## config.mk

```make
export PLATFORM = ihp-sg13g2
export DESIGN_NAME = digit_argmax
export DESIGN_NICKNAME = d
export VERILOG_FILES = /design/src/rtl/digit_argmax.sv
export SDC_FILE = /design/constraint.sdc
export NUM_CORES = 1
export LEC_CHECK = 0
export BUFFER_PORTS_ARGS = -buffer_cell sg13g2_buf_2
export CAP_MARGIN = 30
export CORE_ASPECT_RATIO = 0.6
export CORE_UTILIZATION = 40
export DETAILED_ROUTE_END_ITERATION = 10
export SYNTH_ARGS = -nofsm -noshare
export SYNTH_HDL_FRONTEND = slang
export SYNTH_SLANG_ARGS = --single-unit
```

## constraint.sdc

```tcl
create_clock -name clk -period 2.22 [get_ports clk]
set_input_delay 0.666 -clock clk [delete_from_list [all_inputs] [get_ports clk]]
set_output_delay 0.666 -clock clk [all_outputs]
set_load 0.05 [all_outputs]
```

## src/rtl/digit_argmax.sv

```systemverilog
// digit_argmax: captures NUM_CLASSES signed scores, scans them serially for the maximum, pulses the winner.
// Optional macro DIGIT_ARGMAX_SCORE_OUT_EN adds out_score, the winning score loaded alongside out_class.
module digit_argmax #(
   parameter int NUM_CLASSES = 10,
   parameter int WIDTH       = 26,
   parameter int IDX_W       = 4
) (
   input  logic                         clk,
   input  logic                         rst,
   input  logic [NUM_CLASSES-1:0]       in_valid,
   input  logic [NUM_CLASSES*WIDTH-1:0] in_data,
   output logic                         out_valid,
   output logic [IDX_W-1:0]             out_class,
   output logic                         busy,
   output logic                         overrun
`ifdef DIGIT_ARGMAX_SCORE_OUT_EN
   ,
   output logic [WIDTH-1:0]             out_score
`endif
);

   typedef enum logic [1:0] {COLLECT, SCAN, DONE} state_t;

   localparam logic [IDX_W-1:0] LAST = IDX_W'(NUM_CLASSES - 1);

   state_t                  state;
   logic signed [WIDTH-1:0] score [NUM_CLASSES];
   logic [NUM_CLASSES-1:0]  got;
   logic [NUM_CLASSES-1:0]  got_next;
   logic [IDX_W-1:0]        ptr;
   logic [IDX_W-1:0]        best_idx;
   logic signed [WIDTH-1:0] best_score;
   logic signed [WIDTH-1:0] lane0;

   assign got_next = got | in_valid;
   // Lane 0 may land on the same edge that completes the set; seed the scan with that fresh value.
   assign lane0    = in_valid[0] ? in_data[WIDTH-1:0] : score[0];

   always_ff @(posedge clk) begin
      if (rst) begin
         state      <= COLLECT;
         got        <= '0;
         ptr        <= '0;
         best_idx   <= '0;
         best_score <= '0;
         out_valid  <= 1'b0;
         out_class  <= '0;
         busy       <= 1'b0;
         overrun    <= 1'b0;
`ifdef DIGIT_ARGMAX_SCORE_OUT_EN
         out_score  <= '0;
`endif
      end else begin
         out_valid <= 1'b0;
         case (state)
            COLLECT: begin
               for (int i = 0; i < NUM_CLASSES; i++) begin
                  if (in_valid[i]) score[i] <= in_data[WIDTH*i +: WIDTH];
               end
               got <= got_next;
               if (&got_next) begin
                  state      <= SCAN;
                  busy       <= 1'b1;
                  best_idx   <= '0;
                  best_score <= lane0;
                  ptr        <= IDX_W'(1);
               end
            end
            SCAN: begin
               // Strictly greater keeps the lowest index on ties.
               if (score[ptr] > best_score) begin
                  best_idx   <= ptr;
                  best_score <= score[ptr];
               end
               ptr <= ptr + 1'b1;
               if (ptr == LAST) state <= DONE;
            end
            DONE: begin
               out_valid <= 1'b1;
               out_class <= best_idx;
`ifdef DIGIT_ARGMAX_SCORE_OUT_EN
               out_score <= best_score;
`endif
               got       <= '0;
               busy      <= 1'b0;
               state     <= COLLECT;
            end
            default: state <= COLLECT;
         endcase
         if (busy && (|in_valid)) overrun <= 1'b1;
      end
   end

endmodule
```

==> impl_metrics.env, run 1 <==
export IMPL_slew_viol_final=0
export IMPL_relSlewSlack_pct=84.0
export IMPL_wl_metal4_um=1180
export IMPL_yosysSeqAreaShare_pct=53.6
export IMPL_period_share_pct=110
export IMPL_final_nets=2380
export IMPL_viasPerCell=5.68
export IMPL_cts_tree="built"
export IMPL_htreeDepth=3
export IMPL_num_vias=12000
export IMPL_worstPathRequired_ns=2.36
export IMPL_drt_metal2_wl_um=36300
export IMPL_r2r_end="best_score[4]$_SDFFE_PP0P_"
export IMPL_rsz0062_at_grt="true"
export IMPL_num_rows=54
export IMPL_final_min_clock_period_ns=2.44
export IMPL_final_cell_mix="mux2_1 (357), buf_2 (323), tiehi (317)"
export IMPL_port_buffers=278
export IMPL_synth_area_top_cells="dfrbpq_1 (54%), mux2_1 (22%), mux4_1 (3.9%)"
export IMPL_wirelength_um=71900
export IMPL_min_delay_start="overrun$_SDFFE_PP0P_"
export IMPL_synth_main_ff_cell="dfrbpq_1"
export IMPL_die_x_um=383
export IMPL_worst_setup_path_start_kind="flip-flop"
export IMPL_drv_fanout=0
export IMPL_p_switching_mw=2.83
export IMPL_cts_clk_slew_worst_paths_ns=0.02
export IMPL_multi_input_area_mm2=0.0122
export IMPL_grt_use_total_pct=9.92
export IMPL_cp_common_cell="buf_8"
export IMPL_syn_avg_cell_area_um2=22.2
export IMPL_dp_slack_ns=-0.517
export IMPL_initial_core_util_pct=40.9
export IMPL_core_area_mm2=0.0708
export IMPL_ys_types=37
export IMPL_yosys_area_top_type="dfrbpq_1"
export IMPL_dpl_cell_area_mm2=0.0347
export IMPL_status="finished, violations left"
export IMPL_postLayoutSetupSlackWorst_ns=-0.223
export IMPL_hold_class="reg2reg"
export IMPL_numCtsBuffers=49
export IMPL_wl_metal3_um=34300
export IMPL_fillerInstances=3819
export IMPL_worst_r2r_path_depth=17
export IMPL_drive_above_1_share_pct=21.1
export IMPL_cp_slowest_cell="or3_1"
export IMPL_netlist_instances=1304
export IMPL_nWellTaps=0
export IMPL_end_kind="flip-flop"
export IMPL_p_leak_nw=2350
export IMPL_p_comb_share_pct=11.5
export IMPL_dp_cells=2038
export IMPL_p_int_mw=12.8
export IMPL_gp_congestion=0.526
export IMPL_hold_depth=2
export IMPL_drt_iter0_markers=472
export IMPL_antenna_found_initial=0
export IMPL_cp_arrival_ns=2.58
export IMPL_powerDensity_mw_per_mm2=416
export IMPL_ios=279
export IMPL_max_cap_viol_count=0
export IMPL_ir_drop_uv=5350
export IMPL_clkPwrFrac_pct=31.9
export IMPL_final_area_mm2=0.0376
export IMPL_fin_skew_ns=0.00717
export IMPL_grt_pass1_vias=13100
export IMPL_final_common_cell="mux2_1"
export IMPL_clock_sinks=317
export IMPL_netSwitchingFraction_pct=18.1
export IMPL_wl_per_cell_um=34.1
export IMPL_fin_tns_setup_ns=-4.85
export IMPL_dr_pass1_iters=4
export IMPL_cp_max_fo=8
export IMPL_seq_area_mm2=0.0155
export IMPL_die_h_um=244
export IMPL_routed_top_layer="Metal5"
export IMPL_ant_nets=0
export IMPL_tightestPinTransition_ns=0.400
export IMPL_seqPwrFrac_pct=56.7
export IMPL_dieArea_mm2=0.0932
export IMPL_cts_buffer_depth=3
export IMPL_grt_max_degree=9
export IMPL_grt_ovfl_total=0
export IMPL_rrSetupSlack_ns=-0.22
export IMPL_synth_area_mm2=0.0290
export IMPL_ys_ff_latch=317
export IMPL_place_hpwl_um=59400
export IMPL_whs_endpoint="overrun$_SDFFE_PP0P_"
export IMPL_area_growth_pct=29.8
export IMPL_hold_viol_final=0
export IMPL_timing_critical_path_cells="buf_8 > buf_8 > buf_8 > buf_16 > mux2_1 > o21ai_1 > or3_1 > and2_1 > a22oi_1 > nand4_1 > nor4_2 > nand3b_1 > nand3_1 > buf_2 > buf_2 > nand3_1 > a21oi_1"
export IMPL_yosys_warnings=7
export IMPL_insertion_delay_ns=0.28
export IMPL_max_stage_delay_ns=0.23
export IMPL_fmax_mhz=409
export IMPL_cts_root_buf="buf_16"
export IMPL_grt_pass1_wl_um=103000
export IMPL_synth_top_area_share_pct=53.6
export IMPL_drc_errors=0
export IMPL_antennaDiodeCount=0
export IMPL_stdcell_count=2107
export IMPL_violations="negative setup slack"
export IMPL_setup_viol=30
export IMPL_critPathKind="reg2reg"
[power groups by stage]
| stage | clock [mW] | combinational, mW | sequential (mW) |
|---|---|---|---|
| after global placement | 0 | 1.68 | 8.91 |
| final | 4.99 | 1.79 | 8.87 |
| after floorplan | 0 | 1.15 | 8.78 |
| after detailed placement | 0 | 1.70 | 8.93 |
| after global routing | 5.24 | 1.95 | 8.93 |
| after CTS | 5.04 | 1.78 | 8.87 |
[sequential cells by signal, summed over array words and instances, names as in the netlist, named ones only]
name / count
state: 2
got: 10
overrun: 1
busy: 1
ptr: 4
out_class: 4
out_valid: 1
score: 260
best_idx: 4
best_score: 26
[layout make-up]
cell class	instances	area share [%]
clock buffers	50	5.97
inverters	16	0.236
multi-input cells	872	32.4
flip-flops and latches	317	41.3
tie cells	317	6.11
repair buffers	535	14.0
[how the worst max path moves through the flow]
stage               from                          to  slack, ns  depth (start not counted)
2_1_floorplan  flip-flop  best_score[7]$_SDFFE_PP0P_       0.17                         14
3_3_place_gp   flip-flop  best_score[9]$_SDFFE_PP0P_      -0.30                         18
3_5_place_dp   flip-flop  best_score[4]$_SDFFE_PP0P_      -0.52                         17
4_1_cts        flip-flop  best_score[4]$_SDFFE_PP0P_      -0.22                         15
5_1_grt        flip-flop    best_idx[1]$_SDFFE_PP0P_      -0.33                         15
6_report       flip-flop  best_score[4]$_SDFFE_PP0P_      -0.22                         17
[worst max-delay path, delay by kind of cell (launching register included)]
family,cells,cell delay [ns]
compound gates,3,0.30
buf+inv,6,0.56
simple gates,7,1.11
mux,1,0.15
flops,1,0.20
[timing repair]
action / CTS / global route
setup buffers: 17 / 2
pin swaps: 35 / 26
endpoints found under the hold margin: 0 / 0
resized for setup: 56 / 11
hold buffers: 0 / 0
setup endpoints to repair: 30 / 30
[synth_stat cells (all sizes together), types with 16 or more instances]
cell type    n
dfrbpq     317
a21oi       71
nor2        81
buf         98
nand3       34
mux4        30
nor2b       20
nand2       67
inv         16
o21ai       86
a22oi       19
mux2       358
[per-layer routing]
layer / GRT usage [%] / up-vias
Metal5: 0.0508 / -
Metal4: 0 / 7
Metal3: 17.5 / 213
Metal2: 22.6 / 5455
Metal1: - / 6289
[cells by family after synthesis]
group	after synthesis	synth area share (%)
compound gates	194	6.52
simple gates	280	8.47
xor+xnor	10	0.501
other cells	1	0.0250
flops	317	53.6
mux	388	26.3
buf+inv	114	4.57
[metrics by stage]
step / power, mW / hold WS (ns) / util (%)
global placement: 10.6 / 0.272 / 49.0
finish: 15.7 / 0.282 / 53.1
global route: 16.1 / 0.298 / 53.1
floorplan: 9.93 / 0.260 / -
CTS: 15.7 / 0.284 / 53.0
detailed placement: 10.6 / 0.278 / 49.0
No activity file was read; power rests on OpenSTA's default activity.
==> run 2, diff against run 1 <==
clock period = 2.7 ns   (was 2.22 ns; I/O delays follow)
==> run 2 against run 1 <==
  * The run now ends clean
  * Power down 18%
  * Global-route usage shrank 0.23 points
  * Sequential power decreased by 18%
  * Register-to-register slack gained 0.39 ns
  * Sequential cell count stayed put
  * Worst hold slack got worse by 0.0026 ns
  * Combinational power shrank 24%
==> impl_metrics.env, run 2 (synthesized netlist as in run 1, its figures left out) <==
export IMPL_largest_register_ffs=260
export IMPL_final_common_cell="mux2_1"
export IMPL_seq_area_mm2=0.0155
export IMPL_cts_buffer_depth=3
export IMPL_insertion_delay_ns=0.28
export IMPL_relSlewSlack_pct=82.8
export IMPL_powerDensity_mw_per_mm2=353
export IMPL_timing_critical_path_cells="buf_4 > buf_4 > buf_1 > mux2_1 > mux4_1 > a22oi_1 > buf_1 > xor2_1 > nand3_1 > nor3_1 > a21oi_2 > nor2_2 > buf_2 > o21ai_1 > a21oi_1"
export IMPL_min_delay_start="got[4]$_SDFFE_PP0P_"
export IMPL_cp_depth=15
export IMPL_slew_viol_final=0
export IMPL_hold_depth=2
export IMPL_grt_ovfl_total=0
export IMPL_multi_input_area_mm2=0.0122
export IMPL_core_area_mm2=0.0708
export IMPL_gp_congestion=0.535
export IMPL_num_vias=11400
export IMPL_cp_slowest_cell="mux4_1"
export IMPL_wl_per_cell_um=35.2
export IMPL_viasPerCell=5.71
export IMPL_drive_above_1_share_pct=19.6
export IMPL_critPathKind="reg2reg"
export IMPL_wl_metal3_um=34400
export IMPL_cp_max_fo=8
export IMPL_largestRegisters="score: 260 flops, best_score: 26 flops, got: 10 flops"
export IMPL_grt_pass1_wl_um=100000
export IMPL_die_x_um=383
export IMPL_rrSetupSlack_ns=0.16
export IMPL_cp_buffers_inverters=5
export IMPL_final_nets=2273
export IMPL_worst_setup_path_start_kind="flip-flop"
export IMPL_max_stage_delay_ns=0.24
export IMPL_setup_viol=0
export IMPL_period_share_pct=93.9
export IMPL_top_register="score"
export IMPL_initial_core_util_pct=40.9
export IMPL_whs_endpoint="got[4]$_SDFFE_PP0P_"
export IMPL_num_rows=54
export IMPL_port_buffers=278
export IMPL_end_kind="flip-flop"
export IMPL_worst_r2r_path_depth=15
export IMPL_ios=279
export IMPL_antenna_found_initial=0
export IMPL_fin_tns_setup_ns=0
export IMPL_htreeDepth=3
export IMPL_grt_pass1_vias=12400
export IMPL_cts_tree="built"
export IMPL_grt_max_degree=9
export IMPL_rsz0062_at_grt="false"
export IMPL_nWellTaps=0
export IMPL_p_leak_nw=2410
export IMPL_drt_metal2_wl_um=35000
export IMPL_final_cell_mix="mux2_1 (358), tiehi (317), dfrbpq_1 (316)"
export IMPL_clock_sinks=317
export IMPL_drt_iter0_markers=569
export IMPL_cts_clk_slew_worst_paths_ns=0.03
export IMPL_ir_drop_uv=5250
export IMPL_fmax_mhz=394
export IMPL_status="finished, final reports clean"
export IMPL_final_core_util_pct=51.1
export IMPL_numCtsBuffers=49
export IMPL_drc_errors=0
export IMPL_drv_fanout=0
export IMPL_cts_root_buf="buf_16"
export IMPL_dieArea_mm2=0.0932
export IMPL_tightestPinTransition_ns=0.431
export IMPL_worstPathRequired_ns=2.85
export IMPL_r2r_end="best_score[19]$_SDFFE_PP0P_"
export IMPL_area_growth_pct=24.8
export IMPL_hold_class="reg2reg"
export IMPL_fin_skew_ns=0.00750
export IMPL_cp_arrival_ns=2.68
export IMPL_grt_use_total_pct=9.69
export IMPL_die_h_um=244
export IMPL_place_hpwl_um=58400
export IMPL_fillerInstances=3874
export IMPL_cp_top_family="buffers and inverters"
export IMPL_ant_nets=0
export IMPL_dr_pass1_iters=7
export IMPL_wirelength_um=70400
export IMPL_final_min_clock_period_ns=2.54
export IMPL_hold_viol_final=0
export IMPL_antennaDiodeCount=0
export IMPL_wl_metal4_um=963
export IMPL_max_cap_viol_count=0
[run 2: cell types whose count changed in the layout (fill, tap and decap cells not counted), moves of 2 or more]
cell	previous run	this run
buf_4	11	9
nor4_2	6	4
buf_1	167	102
buf_8	28	10
buf_2	323	308
nor2_2	4	1
nor4_1	4	6
a21oi_2	6	4
a21oi_1	65	67
nor2_1	77	80
buf_16	56	49
[run 2: layer usage]
metal	vias to the layer above	global-route usage (%)	share of wire, %
Metal3	174	17.4	49
Metal4	0	0.0416	1.4
Metal2	5180	21.8	50
Metal5	-	0	0
Metal1	6068	-	-
[run 2: repair_timing]
action,CTS,global route
hold buffers,0,0
setup endpoints to repair,0,30
setup buffers,0,5
gates resized for setup,0,16
[run 2: how the worst max path moves through the flow]
stage	from	to	slack [ns]
after floorplan	in_valid[0]	best_score[7]$_SDFFE_PP0P_	0.57
after global placement	flip-flop	best_score[8]$_SDFFE_PP0P_	0.11
after detailed placement	flip-flop	best_score[13]$_SDFFE_PP0P_	0.06
after CTS	flip-flop	best_score[13]$_SDFFE_PP0P_	0.05
after global routing	flip-flop	best_score[13]$_SDFFE_PP0P_	0.01
final	flip-flop	best_score[19]$_SDFFE_PP0P_	0.16
[run 2: worst register-to-register path, stage delays in order (launching register included)]
cell,delay [ns]
dfrbpq_1,0.20
buf_4,0.14
buf_4,0.14
buf_1,0.16
mux2_1,0.21
mux4_1,0.24
a22oi_1,0.16
buf_1,0.12
xor2_1,0.10
nand3_1,0.11
nor3_1,0.18
a21oi_2,0.11
nor2_2,0.17
buf_2,0.18
o21ai_1,0.10
a21oi_1,0.08
[run 2: report_power, final]
group,internal [mW],total [mW],switching [mW]
logic,0.757,1.36,0.598
registers,7.04,7.30,0.266
clock network,2.67,4.10,1.43
total,10.5,12.8,2.30
[run 2: area by class of cell]
class / instances / area share, %
clock buffer: 50 / 6.21
sequential: 317 / 42.9
inverter: 16 / 0.246
multi-input combinational: 872 / 33.6
timing repair buffer: 428 / 10.7
tie: 317 / 6.36
[run 2: per-stage QoR]
stage	cell area (um^2)	instances	power, mW	worst slack (ns)	hold WS (ns)
after CTS	36100	1995	12.8	0.0465	0.281
final	36200	2000	12.8	0.165	0.279
after detailed placement	33900	1945	8.69	0.0633	0.275
after global routing	36200	2000	13.2	0.0100	0.302
after floorplan	31300	1620	8.17	0.572	0.260
after global placement	33900	1945	8.66	0.106	0.272
==> run 3, diff against run 2 <==
==> constraint.sdc (replaced) <==
create_clock -name clk -period 2.7 [get_ports clk]
set_input_delay 0.27 -clock clk [delete_from_list [all_inputs] [get_ports clk]]
set_output_delay 0.27 -clock clk [all_outputs]
set_load 0.05 [all_outputs]
==> run 3 against run 2 <==
  * Combinational power about the same
  * Clock skew decreased by 0.0022 ns
  * Clock power about the same
  * Via count increased by 1.1%
  * Critical path type unchanged
==> impl_metrics.env, run 3 (synthesized netlist as in run 1, its figures left out) <==
export IMPL_cts_clk_slew_worst_paths_ns=0.03
export IMPL_largestRegisters="score: 260 flops, best_score: 26 flops, got: 10 flops"
export IMPL_grt_ovfl_total=0
export IMPL_p_leak_nw=2400
export IMPL_wl_per_cell_um=35.0
export IMPL_ir_drop_uv=8020
export IMPL_seqPwrFrac_pct=57.2
export IMPL_period_share_pct=92.6
export IMPL_area_growth_pct=24.9
export IMPL_ant_nets=0
export IMPL_hold_viol_final=0
export IMPL_status="finished, final reports clean"
export IMPL_grt_pass1_vias=12500
export IMPL_slew_viol_final=0
export IMPL_cts_buffer_depth=3
export IMPL_dpl_cell_area_mm2=0.0338
export IMPL_viasPerCell=5.76
export IMPL_timing_critical_path_cells="buf_8 > buf_8 > buf_4 > buf_1 > nand2_2 > o21ai_1 > nor3_2 > a21oi_2 > xor2_1 > nand4_1 > nor4_2 > nand3b_1 > and3_1 > buf_2 > buf_1 > o21ai_1 > a21oi_1"
export IMPL_ios=279
export IMPL_drive_above_1_share_pct=19.6
export IMPL_dr_pass1_iters=4
export IMPL_p_switching_mw=2.29
export IMPL_final_nets=2280
export IMPL_drt_iter0_markers=540
export IMPL_max_stage_delay_ns=0.22
export IMPL_power_mw=12.8
export IMPL_final_common_cell="mux2_1"
export IMPL_cp_slowest_cell="dfrbpq_1"
export IMPL_critPathKind="reg2reg"
export IMPL_die_h_um=244
export IMPL_wirelength_um=70100
export IMPL_num_rows=54
export IMPL_drc_errors=0
export IMPL_grt_max_degree=9
export IMPL_setup_viol=0
export IMPL_grt_pass1_wl_um=100000
export IMPL_die_x_um=383
export IMPL_place_hpwl_um=58200
export IMPL_fmax_mhz=400
export IMPL_gp_congestion=0.532
export IMPL_drv_fanout=0
export IMPL_clkPwrFrac_pct=32.2
export IMPL_fin_skew_ns=0.00525
export IMPL_relSlewSlack_pct=79.7
export IMPL_cp_max_fo=8
export IMPL_tightestPinTransition_ns=0.509
export IMPL_port_buffers=278
export IMPL_cts_hold_buffers=0
export IMPL_hold_class="in2reg"
export IMPL_cts_tree="built"
export IMPL_antenna_found_initial=0
export IMPL_powerDensity_mw_per_mm2=352
export IMPL_rsz0062_at_grt="true"
export IMPL_final_min_clock_period_ns=2.50
export IMPL_antennaDiodeCount=0
export IMPL_worst_setup_path_start_kind="flip-flop"
export IMPL_top_register="score"
export IMPL_final_cell_mix="mux2_1 (358), tiehi (317), dfrbpq_1 (316)"
export IMPL_p_int_mw=10.5
export IMPL_largest_register_ffs=260
export IMPL_nWellTaps=0
export IMPL_numCtsBuffers=49
export IMPL_insertion_delay_ns=0.27
export IMPL_grt_use_total_pct=9.67
export IMPL_htreeDepth=3
export IMPL_clock_sinks=317
export IMPL_cp_arrival_ns=2.64
export IMPL_netSwitchingFraction_pct=18.0
export IMPL_p_comb_share_pct=10.6
export IMPL_end_kind="flip-flop"
export IMPL_initial_core_util_pct=40.9
export IMPL_max_cap_viol_count=0
export IMPL_cts_root_buf="buf_16"
export IMPL_worstPathRequired_ns=2.84
export IMPL_final_area_mm2=0.0362
export IMPL_core_area_mm2=0.0708
export IMPL_dieArea_mm2=0.0932
export IMPL_num_vias=11600
[run 3: final cells by class]
type | count | area, um^2
clock buffers | 50 | 2250
fillers | 3890 | 34600
inverters | 16 | 88.9
multi-input cells | 872 | 12200
flip-flops and latches | 317 | 15500
tie cells | 317 | 2300
repair buffers | 435 | 3860
[run 3: per-stage QoR]
| step | hold WS [ns] | instances | util [%] | setup slack (ns) | TNS [ns] |
|---|---|---|---|---|---|
| final | 0.154 | 2007 | 51.1 | 0.201 | 0 |
| after global routing | 0.121 | 2007 | 51.1 | -0.0197 | -0.0403 |
| after CTS | 0.119 | 1993 | 50.9 | 0.00491 | 0 |
| after detailed placement | 0.275 | 1943 | 47.7 | 0.0183 | 0 |
| after global placement | 0.272 | 1943 | 47.7 | 0.111 | 0 |
| after floorplan | 0.260 | 1620 | - | 0.647 | 0 |
[run 3: power by group through the flow]
stage / clock [mW] / combinational (mW) / sequential (mW)
after global routing: 4.32 / 1.48 / 7.36
after CTS: 4.14 / 1.33 / 7.31
after global placement: 0 / 1.31 / 7.35
after floorplan: 0 / 0.950 / 7.22
after detailed placement: 0 / 1.32 / 7.35
final: 4.11 / 1.35 / 7.30
[run 3: final timing paths]
check,slack (ns),to,from,cells past startpoint
hold / removal,0.15,overrun$_SDFFE_PP0P_,rst,2
setup reg to reg,0.20,best_score[25]$_SDFFE_PP0P_,flip-flop,17
setup / recovery,0.20,best_score[25]$_SDFFE_PP0P_,flip-flop,17
hold reg to reg,0.28,got[4]$_SDFFE_PP0P_,got[4]$_SDFFE_PP0P_,2
[run 3: layer usage]
metal   vias to the layer above  global-route usage [%]  wire length, um  share of wire, %
Metal5                        -                   0.116              252              0.36
Metal4                       14                  0.0139              854               1.2
Metal3                      197                    17.5            34400                49
Metal2                     5276                    21.4            34700                49
Metal1                     6064                       -                -                 -
[run 3: worst max-delay path, delay by kind of cell (launching register included)]
kind	cells	cell delay, ns
compound gates	4	0.45
xor+xnor	1	0.13
buf+inv	6	0.71
flops	1	0.22
simple gates	6	0.85
[run 3: what timing repair did]
item,in CTS,in global routing
hold endpoints to repair,0,0
gates resized for setup,0,25
setup buffers,0,14
endpoints found under the setup margin,0,30
